The PDK used here is ASAP7 with modified .lib files: the timing, capacitance and power values were changed, while the .lef, .gds and wire RC files are unchanged. All results below are for the modified .lib, and differ from what the original PDK gives.

### src/rtl/sevenseg_scan_driver_if.sv
// rtl/sevenseg_scan_driver_if.sv - digit inputs, display controls and scanned display outputs
interface sevenseg_scan_driver_if;
  logic [3:0] Tenths_Seconds;
  logic [3:0] Ones_Seconds;
  logic [3:0] Tens_Seconds;
  logic [3:0] Minutes;
  logic       blank_lz;
  logic       blink_en;
  logic [3:0] an;
  logic [6:0] seg;
  logic       dp;
  logic       frame_tick;

  modport master (
    output Tenths_Seconds, Ones_Seconds, Tens_Seconds, Minutes, blank_lz, blink_en,
    input  an, seg, dp, frame_tick
  );

  modport slave (
    input  Tenths_Seconds, Ones_Seconds, Tens_Seconds, Minutes, blank_lz, blink_en,
    output an, seg, dp, frame_tick
  );
endinterface

### src/rtl/sevenseg_scan_driver.sv
// rtl/sevenseg_scan_driver.sv - 4-digit common-anode 7-segment scan driver with per-frame digit snapshot
module sevenseg_scan_driver #(
  parameter int REFRESH_DIV  = 2500,
  parameter int BLINK_FRAMES = 50
) (
  input  logic                   clk,
  input  logic                   reset,
  sevenseg_scan_driver_if.slave  bus
);

  localparam int PW = $clog2(REFRESH_DIV);
  localparam int BW = (BLINK_FRAMES > 1) ? $clog2(BLINK_FRAMES) : 1;
  localparam logic [PW-1:0] PRESC_LAST = PW'(REFRESH_DIV - 1);
  localparam logic [BW-1:0] BLINK_LAST = BW'(BLINK_FRAMES - 1);

  logic [PW-1:0]     presc;
  logic [1:0]        idx;
  logic              primed;
  logic [3:0][3:0]   snap;
  logic [BW-1:0]     blink_cnt;
  logic              phase;
  logic              frame_phase;

  logic [3:0]        an_q;
  logic [6:0]        seg_q;
  logic              dp_q;
  logic              tick_q;

  logic              step;
  logic [1:0]        next_idx;
  logic              frame_start;
  logic [3:0][3:0]   dig;
  logic [3:0]        sel_digit;
  logic              blank_pos;
  logic              phase_now;
  logic [3:0]        an_n;
  logic [6:0]        seg_n;
  logic              dp_n;

  function automatic logic [6:0] decode(input logic [3:0] d);
    case (d)
      4'd0:    return 7'h40;
      4'd1:    return 7'h79;
      4'd2:    return 7'h24;
      4'd3:    return 7'h30;
      4'd4:    return 7'h19;
      4'd5:    return 7'h12;
      4'd6:    return 7'h02;
      4'd7:    return 7'h78;
      4'd8:    return 7'h00;
      4'd9:    return 7'h10;
      default: return 7'h3F;
    endcase
  endfunction

  // The first edge after reset is an unconditional step onto index 0.
  always_comb begin
    step        = !primed || (presc == PRESC_LAST);
    next_idx    = primed ? (idx + 2'd1) : 2'd0;
    frame_start = step && (next_idx == 2'd0);

    dig = frame_start ? {bus.Minutes, bus.Tens_Seconds, bus.Ones_Seconds, bus.Tenths_Seconds}
                      : snap;
    sel_digit = dig[next_idx];

    blank_pos = bus.blank_lz &&
                (((next_idx == 2'd3) && (dig[3] == 4'd0)) ||
                 ((next_idx == 2'd2) && (dig[3] == 4'd0) && (dig[2] == 4'd0)));

    seg_n = blank_pos ? 7'h7F : decode(sel_digit);
    dp_n  = blank_pos ? 1'b1 : !((next_idx == 2'd1) || (next_idx == 2'd3));

    // The phase in force for a frame is the one held when that frame started.
    phase_now = frame_start ? phase : frame_phase;
    an_n      = (bus.blink_en && phase_now) ? 4'b1111 : ~(4'b0001 << next_idx);
  end

  always_ff @(posedge clk or posedge reset) begin
    if (reset) begin
      presc       <= '0;
      idx         <= 2'd0;
      primed      <= 1'b0;
      snap        <= '0;
      blink_cnt   <= '0;
      phase       <= 1'b0;
      frame_phase <= 1'b0;
      an_q        <= 4'b1111;
      seg_q       <= 7'h7F;
      dp_q        <= 1'b1;
      tick_q      <= 1'b0;
    end else begin
      tick_q <= frame_start;

      if (step) begin
        presc  <= '0;
        idx    <= next_idx;
        primed <= 1'b1;
        an_q   <= an_n;
        seg_q  <= seg_n;
        dp_q   <= dp_n;
      end else begin
        presc  <= presc + PW'(1);
      end

      if (frame_start) begin
        snap        <= dig;
        frame_phase <= phase;
      end

      if (!bus.blink_en) begin
        blink_cnt   <= '0;
        phase       <= 1'b0;
        frame_phase <= 1'b0;
      end else if (frame_start) begin
        if (blink_cnt == BLINK_LAST) begin
          blink_cnt <= '0;
          phase     <= !phase;
        end else begin
          blink_cnt <= blink_cnt + BW'(1);
        end
      end
    end
  end

  assign bus.an         = an_q;
  assign bus.seg        = seg_q;
  assign bus.dp         = dp_q;
  assign bus.frame_tick = tick_q;

endmodule

### src/flat_wrapper.sv
// flat-port wrapper written by rule: the top's interface ports become plain ports
module sevenseg_scan_driver_flat 
#(
  parameter int REFRESH_DIV  = 2500,
  parameter int BLINK_FRAMES = 50
)
  (clk, reset, bus_Tenths_Seconds, bus_Ones_Seconds, bus_Tens_Seconds, bus_Minutes, bus_blank_lz, bus_blink_en, bus_an, bus_seg, bus_dp, bus_frame_tick);
  sevenseg_scan_driver_if bus_i ();
  input  logic clk;
  input  logic reset;
  input wire logic [$bits(bus_i.Tenths_Seconds)-1:0] bus_Tenths_Seconds;
  input wire logic [$bits(bus_i.Ones_Seconds)-1:0] bus_Ones_Seconds;
  input wire logic [$bits(bus_i.Tens_Seconds)-1:0] bus_Tens_Seconds;
  input wire logic [$bits(bus_i.Minutes)-1:0] bus_Minutes;
  input wire logic [$bits(bus_i.blank_lz)-1:0] bus_blank_lz;
  input wire logic [$bits(bus_i.blink_en)-1:0] bus_blink_en;
  output wire logic [$bits(bus_i.an)-1:0] bus_an;
  output wire logic [$bits(bus_i.seg)-1:0] bus_seg;
  output wire logic [$bits(bus_i.dp)-1:0] bus_dp;
  output wire logic [$bits(bus_i.frame_tick)-1:0] bus_frame_tick;
  assign bus_i.Tenths_Seconds = bus_Tenths_Seconds;
  assign bus_i.Ones_Seconds = bus_Ones_Seconds;
  assign bus_i.Tens_Seconds = bus_Tens_Seconds;
  assign bus_i.Minutes = bus_Minutes;
  assign bus_i.blank_lz = bus_blank_lz;
  assign bus_i.blink_en = bus_blink_en;
  assign bus_an = bus_i.an;
  assign bus_seg = bus_i.seg;
  assign bus_dp = bus_i.dp;
  assign bus_frame_tick = bus_i.frame_tick;
  sevenseg_scan_driver #(.REFRESH_DIV(REFRESH_DIV), .BLINK_FRAMES(BLINK_FRAMES)) u_core (.clk(clk), .reset(reset), .bus(bus_i));
endmodule
### config.mk
export PLATFORM = asap7
export DESIGN_NAME = sevenseg_scan_driver_flat
export DESIGN_NICKNAME = d
export VERILOG_FILES = /design/src/rtl/sevenseg_scan_driver_if.sv /design/src/rtl/sevenseg_scan_driver.sv /design/src/flat_wrapper.sv
export SDC_FILE = /design/constraint.sdc
export NUM_CORES = 1
export LEC_CHECK = 0
export ABC_AREA = 1
export BUFFER_PORTS_ARGS = -buffer_cell BUFx2_ASAP7_75t_R
export CAP_MARGIN = 20
export CORE_ASPECT_RATIO = 0.9
export CORE_MARGIN = 1.2
export CORE_UTILIZATION = 45
export CORNER = WC
export DETAILED_ROUTE_END_ITERATION = 6
export GPL_ROUTABILITY_DRIVEN = 0
export GPL_TIMING_DRIVEN = 1
export PLACE_DENSITY_LB_ADDON = 0.2
export SLEW_MARGIN = 0
export SYNTH_ARGS = -nofsm -noshare
export SYNTH_HDL_FRONTEND = slang
export SYNTH_SLANG_ARGS = --single-unit
export WC_NLDM_LIB_FILES = /design/modified/asap7sc7p5t_AO_RVT_SS_nldm_211120.lib /design/modified/asap7sc7p5t_INVBUF_RVT_SS_nldm_220122.lib /design/modified/asap7sc7p5t_OA_RVT_SS_nldm_211120.lib /design/modified/asap7sc7p5t_SIMPLE_RVT_SS_nldm_211120.lib /design/modified/asap7sc7p5t_SEQ_RVT_SS_nldm_220123.lib
### constraint.sdc
# times in ps, capacitances in fF
create_clock -name clk -period 420 [get_ports clk]
set_input_delay 42 -clock clk [delete_from_list [all_inputs] [get_ports clk]]
set_output_delay 42 -clock clk [all_outputs]
set_load 5 [all_outputs]
### asap7_excerpts/config.mk
# Excerpt of asap7/config.mk
# The design's config.mk overrides what is set with ?=.
export DONT_USE_CELLS          = *x1p*_ASAP7* *xp*_ASAP7*
export DONT_USE_CELLS          += SDF* ICG*
export PLACE_DENSITY ?= 0.60
export MIN_ROUTING_LAYER       ?= M2
export MIN_CLK_ROUTING_LAYER   ?= M4
export MAX_ROUTING_LAYER       ?= M7
### asap7_excerpts/tech.lef
# Excerpt of asap7/lef/asap7_tech_1x_201209.lef
LAYER M1
  TYPE ROUTING ;
  DIRECTION VERTICAL ;
  PITCH 0.036 ;
  WIDTH 0.018 ;
END M1
LAYER M2
  TYPE ROUTING ;
  DIRECTION HORIZONTAL ;
  WIDTH 0.018 ;
  PITCH 0.045 0.036 ;
END M2
LAYER M3
  TYPE ROUTING ;
  DIRECTION VERTICAL ;
  PITCH 0.036 ;
  WIDTH 0.018 ;
END M3
LAYER M4
  TYPE ROUTING ;
  DIRECTION HORIZONTAL ;
  PITCH 0.048 ;
  WIDTH 0.024 ;
END M4
LAYER M5
  TYPE ROUTING ;
  DIRECTION VERTICAL ;
  PITCH 0.048 ;
  WIDTH 0.024 ;
END M5
LAYER M6
  TYPE ROUTING ;
  DIRECTION HORIZONTAL ;
  PITCH 0.064 ;
  WIDTH 0.032 ;
END M6
LAYER M7
  TYPE ROUTING ;
  DIRECTION VERTICAL ;
  PITCH 0.064 ;
  WIDTH 0.032 ;
  TYPE ROUTING ;
  DIRECTION VERTICAL ;
END M7
# Excerpt of asap7/lef/asap7sc7p5t_28_R_1x_220121a.lef
SITE asap7sc7p5t
  CLASS CORE ;
  SIZE 0.054 BY 0.270 ;
END asap7sc7p5t
### asap7_excerpts/setRC.tcl
# Excerpt of asap7/setRC.tcl
# kohm/um and fF/um, for estimates until the routed wires are extracted.
set_layer_rc -layer M2 -resistance 4.62311E-02 -capacitance 1.84542E-01
set_layer_rc -layer M3 -resistance 3.63251E-02 -capacitance 1.53955E-01
set_layer_rc -layer M4 -resistance 2.03083E-02 -capacitance 1.89434E-01
set_layer_rc -layer M5 -resistance 1.93005E-02 -capacitance 1.71593E-01
set_layer_rc -layer M6 -resistance 1.18619E-02 -capacitance 1.76146E-01
set_layer_rc -layer M7 -resistance 1.25311E-02 -capacitance 1.47030E-01
set_wire_rc -signal -resistance 3.23151E-02 -capacitance 1.73323E-01
set_wire_rc -clock -resistance 5.13971E-02 -capacitance 1.44549E-01
### asap7_excerpts/modified/cells.lib
/* modified .lib: these are not the original PDK's values */
/* Excerpt of the modified library that the flow read. Cells: for some kinds of gate, the type with
   the most instances after synthesis of the first run. Some cells of the worst setup path after
   synthesis of the first run are included. Some of that path's arcs have their delay table, with
   only the index points near the path's slews and loads. Where several tables fit an arc's edges,
   the slowest sets its delay; tables that set no delay on this path are left out. The other tables
   are samples, cut to their first index points. Units and nominal conditions, the same in each
   file, are given once. Other cells, attributes and tables are omitted. */
/* /design/modified/asap7sc7p5t_AO_RVT_SS_nldm_211120.lib (modified) */
library (asap7sc7p5t_AO_RVT_SS_nldm_211120) {
  delay_model : table_lookup;
  capacitive_load_unit (1,ff);
  leakage_power_unit : "1pW";
  time_unit : "1ps";
  voltage_unit : "1V";
  nom_voltage : 0.63;
  lu_table_template (delay_template_7x7_x1) {
    variable_1 : input_net_transition;
    variable_2 : total_output_net_capacitance;
  }
  cell (AO21x1_ASAP7_75t_R) {
    area : 0.08748;
    leakage_power () {
      value : 2377.4;
    }
    pin (Y) {
      direction : output;
      function : "(A1 * A2) + (B)";
      timing () {
        related_pin : "B";
        timing_sense : positive_unate;
        timing_type : combinational;
        when : "(!A1 * A2)";
        cell_fall (delay_template_7x7_x1) {
          index_1 ("40, 80");
          index_2 ("0.72, 1.44, 2.88");
          values ( \
            "45.9446, 51.3218, 60.5543", \
            "53.8242, 59.5912, 69.2166" \
          );
        }
      }
    }
    pin (A1) {
      direction : input;
      capacitance : 0.540231;
      rise_capacitance : 0.540231;
      fall_capacitance : 0.532413;
    }
    pin (A2) {
      direction : input;
      capacitance : 0.554665;
      rise_capacitance : 0.554415;
      fall_capacitance : 0.554665;
    }
    pin (B) {
      direction : input;
      capacitance : 0.555598;
      rise_capacitance : 0.551608;
      fall_capacitance : 0.555598;
    }
  }
}
/* /design/modified/asap7sc7p5t_INVBUF_RVT_SS_nldm_220122.lib (modified) */
library (asap7sc7p5t_INVBUF_RVT_SS_nldm_211120) {
  lu_table_template (delay_template_7x7_x1) {
    variable_1 : input_net_transition;
    variable_2 : total_output_net_capacitance;
  }
  power_lut_template (power_template_7x7_x1) {
    variable_1 : input_transition_time;
    variable_2 : total_output_net_capacitance;
  }
  cell (BUFx3_ASAP7_75t_R) {
    area : 0.08748;
    leakage_power () {
      value : 3620.93;
    }
    pin (Y) {
      direction : output;
      function : "A";
      timing () {
        related_pin : "A";
        timing_sense : positive_unate;
        timing_type : combinational;
        cell_rise (delay_template_7x7_x1) {
          index_1 ("5, 10, 20");
          index_2 ("2.88, 5.76, 11.52");
          values ( \
            "30.2109, 38.1734, 53.2235", \
            "32.301, 40.2789, 55.336", \
            "36.7437, 44.7106, 59.7624" \
          );
        }
      }
    }
    pin (A) {
      direction : input;
      capacitance : 0.446657;
      rise_capacitance : 0.446619;
      fall_capacitance : 0.446657;
    }
  }
  cell (INVx1_ASAP7_75t_R) {
    area : 0.04374;
    leakage_power () {
      value : 700.086;
    }
    pin (Y) {
      direction : output;
      function : "!A";
      timing () {
        related_pin : "A";
        timing_sense : negative_unate;
        timing_type : combinational;
        cell_rise (delay_template_7x7_x1) {
          index_1 ("20, 40");
          index_2 ("0.72, 1.44");
          values ( \
            "13.3848, 17.6253", \
            "17.7476, 23.6071" \
          );
        }
      }
      internal_power () {
        related_pin : "A";
        rise_power (power_template_7x7_x1) {
          index_1 ("5, 10");
          index_2 ("0.72, 1.44, 2.88");
          values ( \
            "0.105466, 0.107094, 0.108252", \
            "0.102451, 0.104772, 0.106136" \
          );
        }
      }
    }
    pin (A) {
      direction : input;
      capacitance : 0.61928;
      rise_capacitance : 0.61928;
      fall_capacitance : 0.61858;
    }
  }
}
/* /design/modified/asap7sc7p5t_OA_RVT_SS_nldm_211120.lib (modified) */
library (asap7sc7p5t_OA_RVT_SS_nldm_211120) {
  lu_table_template (delay_template_7x7_x1) {
    variable_1 : input_net_transition;
    variable_2 : total_output_net_capacitance;
  }
  power_lut_template (power_template_7x7_x1) {
    variable_1 : input_transition_time;
    variable_2 : total_output_net_capacitance;
  }
  cell (OA21x2_ASAP7_75t_R) {
    area : 0.10206;
    pin (Y) {
      direction : output;
      function : "(A1 * B) + (A2 * B)";
      timing () {
        related_pin : "B";
        timing_sense : positive_unate;
        timing_type : combinational;
        when : "(A1 * !A2)";
        cell_rise (delay_template_7x7_x1) {
          index_1 ("20, 40");
          index_2 ("1.44, 2.88");
          values ( \
            "25.019, 29.1326", \
            "28.5331, 32.6443" \
          );
        }
      }
    }
    pin (A1) {
      direction : input;
      capacitance : 0.477095;
      rise_capacitance : 0.472748;
      fall_capacitance : 0.477095;
    }
    pin (A2) {
      direction : input;
      capacitance : 0.504919;
      rise_capacitance : 0.504919;
      fall_capacitance : 0.504195;
    }
    pin (B) {
      direction : input;
      capacitance : 0.494395;
      rise_capacitance : 0.494395;
      fall_capacitance : 0.488759;
    }
  }
  cell (OAI21x1_ASAP7_75t_R) {
    area : 0.11664;
    leakage_power () {
      value : 3302.93;
    }
    pin (Y) {
      direction : output;
      function : "(!A1 * !A2) + (!B)";
      internal_power () {
        related_pin : "B";
        when : "(!A1 * A2)";
        rise_power (power_template_7x7_x1) {
          index_1 ("5, 10");
          index_2 ("0.72, 1.44, 2.88");
          values ( \
            "0.413898, 0.419076, 0.423621", \
            "0.406541, 0.411708, 0.419035" \
          );
        }
      }
    }
    pin (A1) {
      direction : input;
      capacitance : 0.956263;
      rise_capacitance : 0.956263;
      fall_capacitance : 0.947186;
    }
    pin (A2) {
      direction : input;
      capacitance : 0.813161;
      rise_capacitance : 0.813161;
      fall_capacitance : 0.811424;
    }
    pin (B) {
      direction : input;
      capacitance : 1.08583;
      rise_capacitance : 1.08498;
      fall_capacitance : 1.08583;
    }
  }
}
/* /design/modified/asap7sc7p5t_SIMPLE_RVT_SS_nldm_211120.lib (modified) */
library (asap7sc7p5t_SIMPLE_RVT_SS_nldm_211120) {
  lu_table_template (delay_template_7x7_x1) {
    variable_1 : input_net_transition;
    variable_2 : total_output_net_capacitance;
  }
  cell (AND2x2_ASAP7_75t_R) {
    area : 0.08748;
    pin (Y) {
      direction : output;
      function : "(A * B)";
      timing () {
        related_pin : "A";
        timing_sense : positive_unate;
        timing_type : combinational;
        cell_rise (delay_template_7x7_x1) {
          index_1 ("10, 20");
          index_2 ("1.44, 2.88, 5.76");
          values ( \
            "27.081, 32.2479, 41.3594", \
            "29.4677, 34.6186, 43.7272" \
          );
        }
      }
    }
    pin (A) {
      direction : input;
      capacitance : 0.469871;
      rise_capacitance : 0.469871;
      fall_capacitance : 0.459012;
    }
    pin (B) {
      direction : input;
      capacitance : 0.514907;
      rise_capacitance : 0.514382;
      fall_capacitance : 0.514907;
    }
  }
  cell (AND3x1_ASAP7_75t_R) {
    area : 0.08748;
    leakage_power () {
      value : 1372.1;
    }
    pin (Y) {
      direction : output;
      function : "(A * B * C)";
    }
    pin (A) {
      direction : input;
      capacitance : 0.576101;
      rise_capacitance : 0.574398;
      fall_capacitance : 0.576101;
    }
    pin (B) {
      direction : input;
      capacitance : 0.53669;
      rise_capacitance : 0.53669;
      fall_capacitance : 0.527083;
    }
    pin (C) {
      direction : input;
      capacitance : 0.53586;
      rise_capacitance : 0.53586;
      fall_capacitance : 0.524397;
    }
  }
  cell (NAND2x1_ASAP7_75t_R) {
    area : 0.08748;
    leakage_power () {
      value : 1621.64;
    }
    pin (Y) {
      direction : output;
      function : "(!A) + (!B)";
      timing () {
        related_pin : "A";
        timing_sense : negative_unate;
        timing_type : combinational;
        cell_rise (delay_template_7x7_x1) {
          index_1 ("5, 10");
          index_2 ("0.72, 1.44, 2.88");
          values ( \
            "17.9645, 23.6608, 34.8133", \
            "19.9377, 25.6829, 36.8818" \
          );
        }
      }
    }
    pin (A) {
      direction : input;
      capacitance : 0.776915;
      rise_capacitance : 0.776915;
      fall_capacitance : 0.749633;
    }
    pin (B) {
      direction : input;
      capacitance : 0.776533;
      rise_capacitance : 0.776456;
      fall_capacitance : 0.776533;
    }
  }
  cell (NOR2x1_ASAP7_75t_R) {
    area : 0.08748;
    leakage_power () {
      value : 1366.06;
    }
    pin (Y) {
      direction : output;
      function : "(!A * !B)";
      timing () {
        related_pin : "A";
        timing_sense : negative_unate;
        timing_type : combinational;
        cell_rise (delay_template_7x7_x1) {
          index_1 ("10, 20");
          index_2 ("0.72, 1.44, 2.88");
          values ( \
            "16.3556, 21.2745, 30.9728", \
            "19.3223, 24.2779, 34.0352" \
          );
        }
      }
    }
    pin (A) {
      direction : input;
      capacitance : 0.82738;
      rise_capacitance : 0.803521;
      fall_capacitance : 0.82738;
    }
    pin (B) {
      direction : input;
      capacitance : 0.840976;
      rise_capacitance : 0.840976;
      fall_capacitance : 0.839459;
    }
  }
  cell (OR2x2_ASAP7_75t_R) {
    area : 0.08748;
    pin (Y) {
      direction : output;
      function : "(A) + (B)";
      timing () {
        related_pin : "B";
        timing_sense : positive_unate;
        timing_type : combinational;
        cell_fall (delay_template_7x7_x1) {
          index_1 ("20, 40");
          index_2 ("1.44, 2.88");
          values ( \
            "25.6046, 29.0593", \
            "29.7239, 33.1512" \
          );
        }
      }
    }
    pin (A) {
      direction : input;
      capacitance : 0.425731;
      rise_capacitance : 0.418179;
      fall_capacitance : 0.425731;
    }
    pin (B) {
      direction : input;
      capacitance : 0.438139;
      rise_capacitance : 0.438139;
      fall_capacitance : 0.437233;
    }
  }
  cell (OR3x1_ASAP7_75t_R) {
    area : 0.08748;
    leakage_power () {
      value : 1538.23;
    }
    pin (Y) {
      direction : output;
      function : "(A) + (B) + (C)";
    }
    pin (A) {
      direction : input;
      capacitance : 0.494261;
      rise_capacitance : 0.494261;
      fall_capacitance : 0.493595;
    }
    pin (B) {
      direction : input;
      capacitance : 0.459813;
      rise_capacitance : 0.453878;
      fall_capacitance : 0.459813;
    }
    pin (C) {
      direction : input;
      capacitance : 0.460282;
      rise_capacitance : 0.452241;
      fall_capacitance : 0.460282;
    }
  }
  cell (TIEHIx1_ASAP7_75t_R) {
    area : 0.04374;
    leakage_power () {
      value : 1.81692;
    }
    pin (H) {
      direction : output;
      function : "1";
    }
  }
  cell (XOR2x2_ASAP7_75t_R) {
    area : 0.16038;
    leakage_power () {
      value : 5068.96;
    }
    pin (Y) {
      direction : output;
      function : "(A * !B) + (!A * B)";
      timing () {
        related_pin : "A";
        timing_sense : positive_unate;
        timing_type : combinational;
        when : "!B";
        cell_rise (delay_template_7x7_x1) {
          index_1 ("5, 10");
          index_2 ("1.44, 2.88, 5.76");
          values ( \
            "40.4958, 47.9808, 60.8774", \
            "42.2814, 49.7504, 62.6379" \
          );
        }
      }
    }
    pin (A) {
      direction : input;
      capacitance : 0.677804;
      rise_capacitance : 0.626806;
      fall_capacitance : 0.677804;
    }
    pin (B) {
      direction : input;
      capacitance : 0.720925;
      rise_capacitance : 0.720925;
      fall_capacitance : 0.714522;
    }
  }
}
/* /design/modified/asap7sc7p5t_SEQ_RVT_SS_nldm_220123.lib (modified) */
library (asap7sc7p5t_SEQ_RVT_SS_nldm_220123) {
  lu_table_template (delay_template_7x7) {
    variable_1 : input_net_transition;
    variable_2 : total_output_net_capacitance;
  }
  power_lut_template (passive_power_template_7x1) {
    variable_1 : input_transition_time;
  }
  cell (DFFASRHQNx1_ASAP7_75t_R) {
    area : 0.37908;
    leakage_power () {
      value : 4164.57;
    }
    pin (QN) {
      direction : output;
      function : "IQN";
      timing () {
        related_pin : "CLK";
        timing_sense : non_unate;
        timing_type : rising_edge;
        cell_fall (delay_template_7x7) {
          index_1 ("5, 10");
          index_2 ("2.88, 5.76");
          values ( \
            "116.361, 139.377", \
            "118.44, 141.44" \
          );
        }
      }
    }
    pin (CLK) {
      direction : input;
      capacitance : 0.312467;
      rise_capacitance : 0.312467;
      fall_capacitance : 0.312045;
      internal_power () {
        when : "(!D * !RESETN * !SETN * !QN)";
        rise_power (passive_power_template_7x1) {
          index_1 ("5, 10");
          values ( \
            "0.282316, 0.280226" \
          );
        }
      }
    }
    pin (D) {
      direction : input;
      capacitance : 0.380024;
      rise_capacitance : 0.380024;
      fall_capacitance : 0.375619;
    }
    pin (RESETN) {
      direction : input;
      capacitance : 0.506898;
      rise_capacitance : 0.506898;
      fall_capacitance : 0.504768;
    }
    pin (SETN) {
      direction : input;
      capacitance : 0.739015;
      rise_capacitance : 0.739015;
      fall_capacitance : 0.738648;
    }
    ff (IQN,IQNN) {
      clear : "!SETN";
      clocked_on : "CLK";
      next_state : "!D";
      preset : "!RESETN";
    }
  }
}
(results with the modified .lib)
-- The excerpt's cells in the synthesized netlist of the first run
- cells by type (cell ; count ; total area (µm²)):
    INVx1 ; 67 ; 2.931
    DFFASRHQNx1 ; 52 ; 19.712
    OAI21x1 ; 47 ; 5.482
    NAND2x1 ; 30 ; 2.624
    NOR2x1 ; 18 ; 1.575
    AND3x1 ; 16 ; 1.400
    AO21x1 ; 15 ; 1.312
    OR3x1 ; 14 ; 1.225
    OA21x2 ; 11 ; 1.123
    OR2x2 ; 8 ; 0.700
    AND2x2 ; 7 ; 0.612
    BUFx3 ; 5 ; 0.437
    XOR2x2 ; 1 ; 0.160
    TIEHIx1 ; 1 ; 0.044
    other types (15) ; 23 ; 2.858
    all cells ; 315 ; 42.195

-- Cell delays on the worst setup path before layout of the first run
Ideal clock, no wire load.
- kind: reg-to-reg
- clock arrival at the launching flip-flop: 0.0 ps
- arcs (cell ; arc ; edges ; slew at the input (ps) ; load (fF) ; arc delay (ps)):
    DFFASRHQNx1 ; CLK to QN ; rise to fall ; 0.0 ; 3.42 ; 118.6
    AO21x1 ; B to Y ; fall to fall ; 73.0 ; 1.70 ; 59.9
    INVx1 ; A to Y ; fall to rise ; 30.2 ; 0.94 ; 17.2
    OA21x2 ; B to Y ; rise to rise ; 20.1 ; 0.45 ; 22.2
    BUFx3 ; A to Y ; rise to rise ; 9.2 ; 5.36 ; 38.8
    INVx1 ; A to Y ; rise to fall ; 37.5 ; 2.17 ; 23.7
    OAI21x1 ; B to Y ; fall to rise ; 26.2 ; 1.58 ; 13.0
    INVx1 ; A to Y ; rise to fall ; 28.7 ; 1.09 ; 15.6
    OAI21x1 ; B to Y ; fall to rise ; 16.0 ; 0.47 ; 7.8
    AND2x2 ; A to Y ; rise to rise ; 19.3 ; 3.40 ; 36.1
    OAI21x1 ; A2 to Y ; rise to fall ; 29.1 ; 1.39 ; 14.2
    OR2x2 ; B to Y ; fall to fall ; 20.4 ; 1.67 ; 26.2
    NOR2x1 ; A to Y ; fall to rise ; 12.4 ; 0.81 ; 17.7
    OAI21x1 ; A2 to Y ; rise to fall ; 22.9 ; 1.19 ; 12.6
    INVx2 ; A to Y ; fall to rise ; 18.4 ; 0.38 ; 9.0
- arrival time: 432.6 ps
- required time: 383.8 ps
- setup slack: -48.8 ps

(results with the modified .lib)
==> flow_summary.ini, run 1 <==
[outcome]
run_status = finished, violations left
violations = setup timing

[timing]
final_hold_viol_count = 0
max_slew.worst_pin.slew_ps = 183
setup_ws_ps = -73.8
rsz0062_at_grt = yes
finalCritPeriodShare = 1.18
max-slew-margin-rel = 0.427
final-setup-viol-count = 18
final_period_minus_worst_setup_slack_ps = 494
max_clock_freq_mhz = 2030
final-max-slew-violation-count = 0
clock-skew-final_ps = 8.30

[placed_design]
placement.io_buffers = 32
dpl.hpwl_um = 586
dpl_cell_area_um2 = 53.8

[power_and_ir_drop]
comb_power_share = 0.333
swShare = 0.268
switching_power_mw = 0.0811
leakage_nw = 841
powerDensity_nw_per_um2 = 5100
relative_contribution_of_sequential_cells_to_total_power = 0.467
internal-power_mw = 0.220
clock_power_share = 0.200
worst_ir_drop_vdd_uv = 2250
power.total_mw = 0.302

[cts]
insertion_delay_ps = 94
clkSinkCount = 52
cts.root.buffer_cell = BUFx2
clock_tree.buffer_depth = 2
cts_tree = built
cts-buffers-inserted = 5
clk_transition_reported_paths_ps = 70
number_of_h_tree_levels = 2

[floorplan]
design.core.area_um2 = 90.5
die-area_um2 = 146
die_boundary_height_um = 11.6
io-pin-count = 33
fp-row-count = 33
initial_utilization = 0.466
floorplan.die.width_um = 12.6

[routing]
drc = 0
routedWlPerCell_um = 1.46
drt-vias-per-instance = 5.70
wirelength_um = 798
route.antenna.remaining_nets = 0
drt-pass1-iter-count = 3
violation_count_after_the_first_detailed_route_iteration = 43
via_count = 3116

[grt]
gr-usage-m4 = 0.0171
grt_max_degree = 35
m2_usage = 0.149
grt_remaining_overflow = 0
grt_pass1_wl_um = 1310
number_of_global_route_vias_before_repair = 2996
gr-max-usage-layer = M2
globalRouteTotalUtil = 0.0664
global_route.usage.m3 = 0.139

[layout]
fillCellCount = 482
postLayoutCellArea_um2 = 59.2
layout_commonest_cell = BUFx2
area.growth.synth_to_final_pct = 40.4
final_cell_mix = BUFx2 (70), INVx1 (60), TIEHIx1 (53)
multi_input_comb_area_um2 = 18.8
layout-drive-gt1-share = 0.366
seqCellArea_um2 = 19.7
n_antenna_cell = 0
finish.net_count = 500

[critical_path]
worst-endpoint-arrival_ps = 562
nature_of_the_critical_path_startpoint = flop
crit_path_end_kind = flop
path_class = reg -> reg
worst_endpoint_required_time_ps = 488
critical_path.max_fanout = 8

[synthesis]
seq_area_frac_synth = 0.467
synthesis.yosys.warnings = 1
syn-instance-count = 315
synth.lib_cells_used.distinct = 29
syn_avg_cell_area_um2 = 0.134
flip_flop_and_latch_count_after_synthesis = 52
synth_area_um2 = 42.2

[job]
timing.max_cap.violations = 0

[worst_hold_path]
min-delay-path-class = in -> reg
-- stage by stage --
step           hold slack (ps)  worst slack, ps  std cells  utilization  setup TNS [ps]
2_1_floorplan             39.5            -43.5        367            -            -361
3_3_place_gp              72.7            -65.0        496        0.595            -790
3_5_place_dp              73.9            -67.9        496        0.595            -842
4_1_cts                  0.691            -74.8        543        0.648            -750
5_1_grt                   6.10            -95.2        547        0.655           -1143
6_report                  14.4            -73.8        547        0.655            -726
-- layout make-up --
class	instances	area share
sequential	52	0.333
multi-input combinational	180	0.318
timing repair buffer	115	0.205
inverter	73	0.0576
tie	53	0.0391
tap	66	0.0325
clock buffer	7	0.0140
clock inverter	1	0.000984
-- synth_stat cells, drive strengths merged --
| master | n | area [um2] |
|---|---|---|
| AO21 | 15 | 1.31 |
| OR4 | 1 | 0.102 |
| OAI22 | 2 | 0.292 |
| OR2 | 9 | 0.875 |
| NOR3 | 2 | 0.452 |
| AOI22 | 1 | 0.146 |
| TIEHI | 1 | 0.0437 |
| OA21 | 11 | 1.12 |
| OR3 | 14 | 1.22 |
| AND4 | 1 | 0.102 |
| AND2 | 8 | 0.758 |
| AO22 | 1 | 0.131 |
| OA31 | 1 | 0.219 |
| AND3 | 16 | 1.40 |
| AOI21 | 1 | 0.117 |
| DFFASRHQN | 52 | 19.7 |
| OAI21 | 47 | 5.48 |
| BUF | 9 | 0.919 |
| INV | 73 | 3.28 |
| NOR2 | 19 | 1.72 |
| XOR2 | 1 | 0.160 |
| NAND2 | 30 | 2.62 |
-- critical path: stages (launching register included) --
cell         delay, ps
DFFASRHQNx1        140
NAND2x1             30
OR2x2               28
NOR3x2              20
OAI21x1             34
BUFx6f              54
NAND2x2             20
INVx2               15
OAI21x1             10
OR3x1               36
OAI21x1             14
INVx1               13
OAI21x1             20
OA21x2              31
-- metal layers --
layer,vias to the layer above,wire [um]
M7,-,0
M6,0,0
M5,0,27
M4,22,50
M3,116,409
M2,1721,311
M1,1257,-
-- cells by family after synthesis --
| group | after synthesis | share of synthesized area |
|---|---|---|
| AOI/OAI and AO/OA | 79 | 0.209 |
| other | 1 | 0.00104 |
| xor gates and xnor gates | 1 | 0.00380 |
| DFF | 52 | 0.467 |
| buffers and inverters | 82 | 0.0995 |
| and+or+nand+nor | 100 | 0.219 |
-- flip-flops by register name (all words and copies together) (netlist names) --
register,count
u_core.bus.an,4
u_core.blink_cnt,6
u_core.bus.dp,1
u_core.presc,12
u_core.idx,2
u_core.frame_phase,1
u_core.bus.seg,7
u_core.snap,16
u_core.phase,1
u_core.bus.frame_tick,1
u_core.primed,1
-- final timing paths --
| path | start | endpoint | slack [ps] | depth (start not counted) |
|---|---|---|---|---|
| worst max-delay path | u_core.presc[2] | u_core.bus.seg[4] | -74 | 13 |
| worst min-delay path | bus_Minutes[1] | u_core.snap[13] | 14 | 4 |
| worst max register to register | u_core.presc[2] | u_core.bus.seg[4] | -74 | 13 |
| worst min register to register | u_core.bus.seg[6] | u_core.bus.seg[6] | 85 | 1 |
| max in group asynchronous | reset | u_core.snap[8] | 246 | 5 |
| min in group asynchronous | reset | u_core.presc[3] | 39 | 4 |
-- power by group through the flow --
stage / Combinational, mW / Clock [mW] / Sequential (mW)
6_report: 0.101 / 0.0603 / 0.141
5_1_grt: 0.106 / 0.0650 / 0.142
4_1_cts: 0.0998 / 0.0619 / 0.141
3_5_place_dp: 0.0921 / 0 / 0.145
3_3_place_gp: 0.0915 / 0 / 0.144
2_1_floorplan: 0.0686 / 0 / 0.144
-- repair_timing --
action,CTS,global route
endpoints found under the hold margin,43,4
hold buffers,30,3
gates cloned,0,0
setup buffers,9,4
pin swaps,16,10
resized for setup,9,5
setup endpoints to repair,24,26
Power figures use the tool's default switching activity.
==> run 2, diff against run 1 <==
CELL_PAD_IN_SITES_DETAIL_PLACEMENT = 1   (was not set)
CELL_PAD_IN_SITES_GLOBAL_PLACEMENT = 2   (was not set)
CORE_UTILIZATION = 36   (was 45)
(results with the modified .lib)
==> run 2 against run 1 <==
Compared with the run above: the flow still finishes with violations (setup timing); cell area decreased by 1.6%; sequential power barely moved; first-iteration DRC count up 56%; final cell count fell by 0.37%; clock skew is 2.6 ps lower; via count shrank 1.2%; worst setup slack improved by 15 ps; largest power group unchanged; critical path type unchanged; routed wire length increased by 7.5%; worst hold slack got worse by 6.9 ps; global-route usage down 0.24 points.
==> flow_summary.ini, run 2 (synthesis results as in run 1) <==
[critical_path]
path_class = reg -> reg
worst_endpoint_required_time_ps = 490
longest_individual_stage_delay_on_the_worst_path_ps = 123
crit_path_end_kind = flop
nature_of_the_critical_path_startpoint = flop
reg2reg_from = u_core.presc[2]
worst_r2r_endpoint = u_core.bus.seg[4]
worst_path_most_repeated_cell = OAI21x1
critical_path.max_fanout = 8
r2r.worst_path.cells = 13
critical_path.slowest_cell = DFFASRHQNx1
worst-endpoint-arrival_ps = 548
timing.critical_path.from = u_core.presc[2]
worst_path_cell_chain = NAND2x1, OR2x2, NOR3x2, OAI21x1, BUFx6f, BUFx12f, OAI21x1, OAI21x1, OR3x1, OAI21x1, INVx1, OAI21x1, OA21x2
r2r_slack_ps = -59

[worst_hold_path]
hold_depth = 4
min-delay-start = bus_Minutes[0]
min-delay-path-class = in -> reg
whs_endpoint = u_core.snap[12]

[layout]
area.growth.synth_to_final_pct = 38.1
largest-register = u_core.snap
finish.net_count = 490
largest_reg_flops = 16
layout_commonest_cell = BUFx2
n_antenna_cell = 0
final_cell_mix = BUFx2 (62), INVx1 (59), TIEHIx1 (53)
fillCellCount = 804
layout-drive-gt1-share = 0.352

[cts]
number_of_h_tree_levels = 2
clock_tree.buffer_depth = 2
cts-buffers-inserted = 5
clk_transition_reported_paths_ps = 45
insertion_delay_ps = 99
cts.root.buffer_cell = BUFx4
cts_tree = built
clkSinkCount = 52

[timing]
finalCritPeriodShare = 1.14
final_hold_viol_count = 0
max-slew-margin-rel = 0.367
clock-skew-final_ps = 5.70
final_period_minus_worst_setup_slack_ps = 479
rsz0062_at_grt = yes
max_clock_freq_mhz = 2090
final-setup-viol-count = 22
setup_ws_ps = -58.5
whs_ps = 7.59
final-max-slew-violation-count = 0
max_slew.worst_pin.slew_ps = 203

[routing]
route.antenna.remaining_nets = 0
drt-pass1-iter-count = 2
routedWlPerCell_um = 1.57
wirelength_um = 858
drt-vias-per-instance = 5.65
drc = 0
via_count = 3078
violation_count_after_the_first_detailed_route_iteration = 67

[power_and_ir_drop]
switching_power_mw = 0.0824
clock_power_share = 0.176
worst_ir_drop_vdd_uv = 1600
relative_contribution_of_sequential_cells_to_total_power = 0.484
swShare = 0.282
internal-power_mw = 0.209
powerDensity_nw_per_um2 = 5010
comb_power_share = 0.340
leakage_nw = 800

[placed_design]
place_worst_setup_slack_ps = -61.9
placement.io_buffers = 32
dpl.hpwl_um = 645

[grt]
globalRouteTotalUtil = 0.0640
number_of_global_route_vias_before_repair = 3150
grt_pass1_wl_um = 1460
grt_max_degree = 39
grt_remaining_overflow = 0

[floorplan]
die-area_um2 = 175
design.core.area_um2 = 113
io-pin-count = 33
die_boundary_height_um = 12.7
floorplan.die.width_um = 13.8
initial_utilization = 0.372
fp-row-count = 37

[job]
timing.max_cap.violations = 0

[outcome]
run_status = finished, violations left
violations = setup timing
[run 2: critical path, delay by kind of cell, from the launching register on]
kind / cells / cell delay, ps
compound gates: 6 / 112
buf+inv: 3 / 97
flops: 1 / 123
simple gates: 4 / 113
[run 2: per-stage QoR]
step | cell area, um2 | setup TNS (ps) | std cells | utilization | total power [mW]
floorplan | 44.7 | -361 | 367 | - | 0.213
global placement | 53.3 | -604 | 499 | 0.471 | 0.234
detailed placement | 53.3 | -634 | 499 | 0.471 | 0.235
CTS | 57.1 | -660 | 540 | 0.504 | 0.291
global route | 58.3 | -1113 | 545 | 0.515 | 0.304
finish | 58.3 | -738 | 545 | 0.515 | 0.292
[run 2: how the worst max path moves through the flow]
stage,endpoint,slack [ps],cells after the start
after floorplan,u_core.bus.seg[4],-44,12
after global placement,u_core.bus.seg[4],-59,11
after detailed placement,u_core.bus.seg[4],-62,12
after CTS,u_core.bus.seg[4],-59,13
after global routing,u_core.bus.seg[4],-74,13
final,u_core.bus.seg[4],-59,13
[run 2: power groups by stage]
stage	Clock, mW	Combinational (mW)	Sequential [mW]
final	0.0513	0.0992	0.141
after global routing	0.0572	0.104	0.142
after CTS	0.0531	0.0964	0.141
after detailed placement	0	0.0900	0.145
after global placement	0	0.0894	0.145
after floorplan	0	0.0686	0.144
[run 2: final cells by class]
class	count	area [um2]	area share
Timing Repair Buffer	105	11.3	0.193
Multi-Input combinational cell	180	18.7	0.321
Sequential cell	52	19.7	0.338
Clock inverter	3	0.175	0.00300
Clock buffer	5	0.510	0.00875
Inverter	73	3.44	0.0590
Tie cell	53	2.32	0.0398
Tap cell	74	2.16	0.0370
[run 2: layer usage]
layer | track usage | vias up | wire, um
M1 | - | 1237 | -
M2 | 0.140 | 1742 | 355
M3 | 0.133 | 74 | 440
M4 | 0.0226 | 25 | 38
M5 | 0.0157 | 0 | 24
M6 | 0 | 0 | 0
M7 | 0 | - | 0
[run 2: what timing repair did]
| item | in CTS | in global routing |
|---|---|---|
| hold endpoints to repair | 42 | 1 |
| pin swaps | 16 | 7 |
| hold buffers | 29 | 1 |
| gates resized for setup | 10 | 7 |
| endpoints found under the setup margin | 21 | 24 |
| setup buffers | 4 | 4 |
==> run 3, diff against run 2 <==
==> constraint.sdc (replaced) <==
# times in ps, capacitances in fF
create_clock -name clk -period 420 [get_ports clk]
set_input_delay 84 -clock clk [delete_from_list [all_inputs] [get_ports clk]]
set_output_delay 84 -clock clk [all_outputs]
set_load 5 [all_outputs]
(results with the modified .lib)
==> run 3 against run 2 <==
Compared with the run above: flip-flop and latch count unchanged; final cell count down 2.8%; count of clock-buffer cells in the layout up 2; the flow still finishes with violations (setup timing); combinational power down 1%; via count fell by 2.6%; power is 2.5% higher; core utilization fell by 0.95 points; clock power increased by 17%.
==> flow_summary.ini, run 3 (synthesis results as in run 1) <==
[outcome]
run_status = finished, violations left
violations = setup timing

[timing]
max_slew.worst_pin.slew_ps = 117
max-slew-margin-rel = 0.636
finalCritPeriodShare = 1.13
whs_ps = 10.1
final_hold_viol_count = 0
final_period_minus_worst_setup_slack_ps = 473
final-max-slew-violation-count = 0
final-setup-viol-count = 20
max_clock_freq_mhz = 2110
setup_ws_ps = -53.0
rsz0062_at_grt = yes
clock-skew-final_ps = 5.10
fin_tns_setup_ps = -640

[critical_path]
r2r.worst_path.cells = 10
critical_path.max_fanout = 5
crit_path_end_kind = flop
nature_of_the_critical_path_startpoint = flop
worst_endpoint_required_time_ps = 492
worst-endpoint-arrival_ps = 545
path_class = reg -> reg

[floorplan]
fp-row-count = 37
io-pin-count = 33
floorplan.die.width_um = 13.8
die_boundary_height_um = 12.7
die-area_um2 = 175
design.core.area_um2 = 113
initial_utilization = 0.372

[cts]
cts-buffers-inserted = 5
cts_tree = built
number_of_h_tree_levels = 2
clk_transition_reported_paths_ps = 43
clock_tree.buffer_depth = 2
clkSinkCount = 52
cts.root.buffer_cell = BUFx4
insertion_delay_ps = 99

[routing]
drc = 0
wirelength_um = 863
routedWlPerCell_um = 1.63
drt-pass1-iter-count = 4
route.antenna.remaining_nets = 0
violation_count_after_the_first_detailed_route_iteration = 57
drt-vias-per-instance = 5.66
via_count = 2999

[layout]
largest-register = u_core.snap
multi_input_comb_area_um2 = 18.7
layout-drive-gt1-share = 0.327
n_antenna_cell = 0
largest_reg_flops = 16
final_cell_mix = INVx1 (60), TIEHIx1 (53), DFFASRHQNx1 (52)
layout_commonest_cell = INVx1
non_filler_cells_final = 530
finish.net_count = 475
fillCellCount = 792
area.growth.synth_to_final_pct = 35.6
seqCellArea_um2 = 19.7

[placed_design]
dpl.hpwl_um = 656
place.detailed.instances = 501
placement.io_buffers = 32

[power_and_ir_drop]
leakage_nw = 793
powerDensity_nw_per_um2 = 5230
power.total_mw = 0.299
worst_ir_drop_vdd_uv = 1460

[grt]
globalRouteTotalUtil = 0.0628
grt_pass1_wl_um = 1410
grt_remaining_overflow = 0
number_of_global_route_vias_before_repair = 2901
grt_max_degree = 32

[job]
timing.max_cap.violations = 0

[worst_hold_path]
hold_depth = 3
min-delay-path-class = in -> reg
-- run 3: power by group --
| part | leakage, nW | internal (mW) | switching (mW) |
|---|---|---|---|
| clock | 17.9 | 0.0304 | 0.0298 |
| combinational | 650 | 0.0528 | 0.0444 |
| sequential | 125 | 0.133 | 0.00772 |
-- run 3: worst paths after layout --
check                      slack [ps]                start             endpoint
hold / removal                     10  bus_Tens_Seconds[0]       u_core.snap[8]
min in group asynchronous          33                reset         u_core.phase
setup reg to reg                  -53      u_core.presc[7]  u_core.blink_cnt[5]
hold reg to reg                    83    u_core.bus.seg[6]    u_core.bus.seg[6]
max in group asynchronous         237                reset    u_core.bus.seg[1]
setup / recovery                  -53      u_core.presc[7]  u_core.blink_cnt[5]
-- run 3: timing repair --
action                                  4_1_cts  5_1_grt
pin swaps                                    14       15
hold buffers                                  5        7
gates resized for setup                       3        8
endpoints found under the hold margin        12        7
setup buffers                                 6        5
endpoints found under the setup margin       20       22
-- run 3: final cells by class --
| class | count | share of cell area |
|---|---|---|
| repair buffers | 90 | 0.175 |
| inverters | 73 | 0.0596 |
| multi-input cells | 180 | 0.327 |
| tie cells | 53 | 0.0405 |
| flip-flops and latches | 52 | 0.345 |
| clock buffers | 7 | 0.0138 |
| well taps | 74 | 0.0377 |
| clock inverters | 1 | 0.00102 |
-- run 3: worst max-delay path, cell delays in order, from the launching register on --
cell	delay [ps]
DFFASRHQNx1	118
OR2x2	32
OR2x2	29
NOR3x2	20
OAI21x1	19
BUFx6f	43
BUFx6f	35
NAND2x2	32
AND3x1	47
XOR2x2	55
NOR2x1	16
-- run 3: stage by stage --
step           instance area, um2  utilization  setup WS, ps
3_3_place_gp                 53.6        0.473         -49.1
4_1_cts                      55.9        0.493         -52.6
2_1_floorplan                44.7            -         -43.5
5_1_grt                      57.2        0.505         -72.5
6_report                     57.2        0.505         -53.0
3_5_place_dp                 53.6        0.473         -58.4
-- run 3: per-layer routing --
metal | global-route usage | wire [um]
M6 | 0 | 0
M4 | 0.0258 | 43
M7 | 0 | 0
M5 | 0.0143 | 23
M3 | 0.126 | 426
M2 | 0.141 | 370
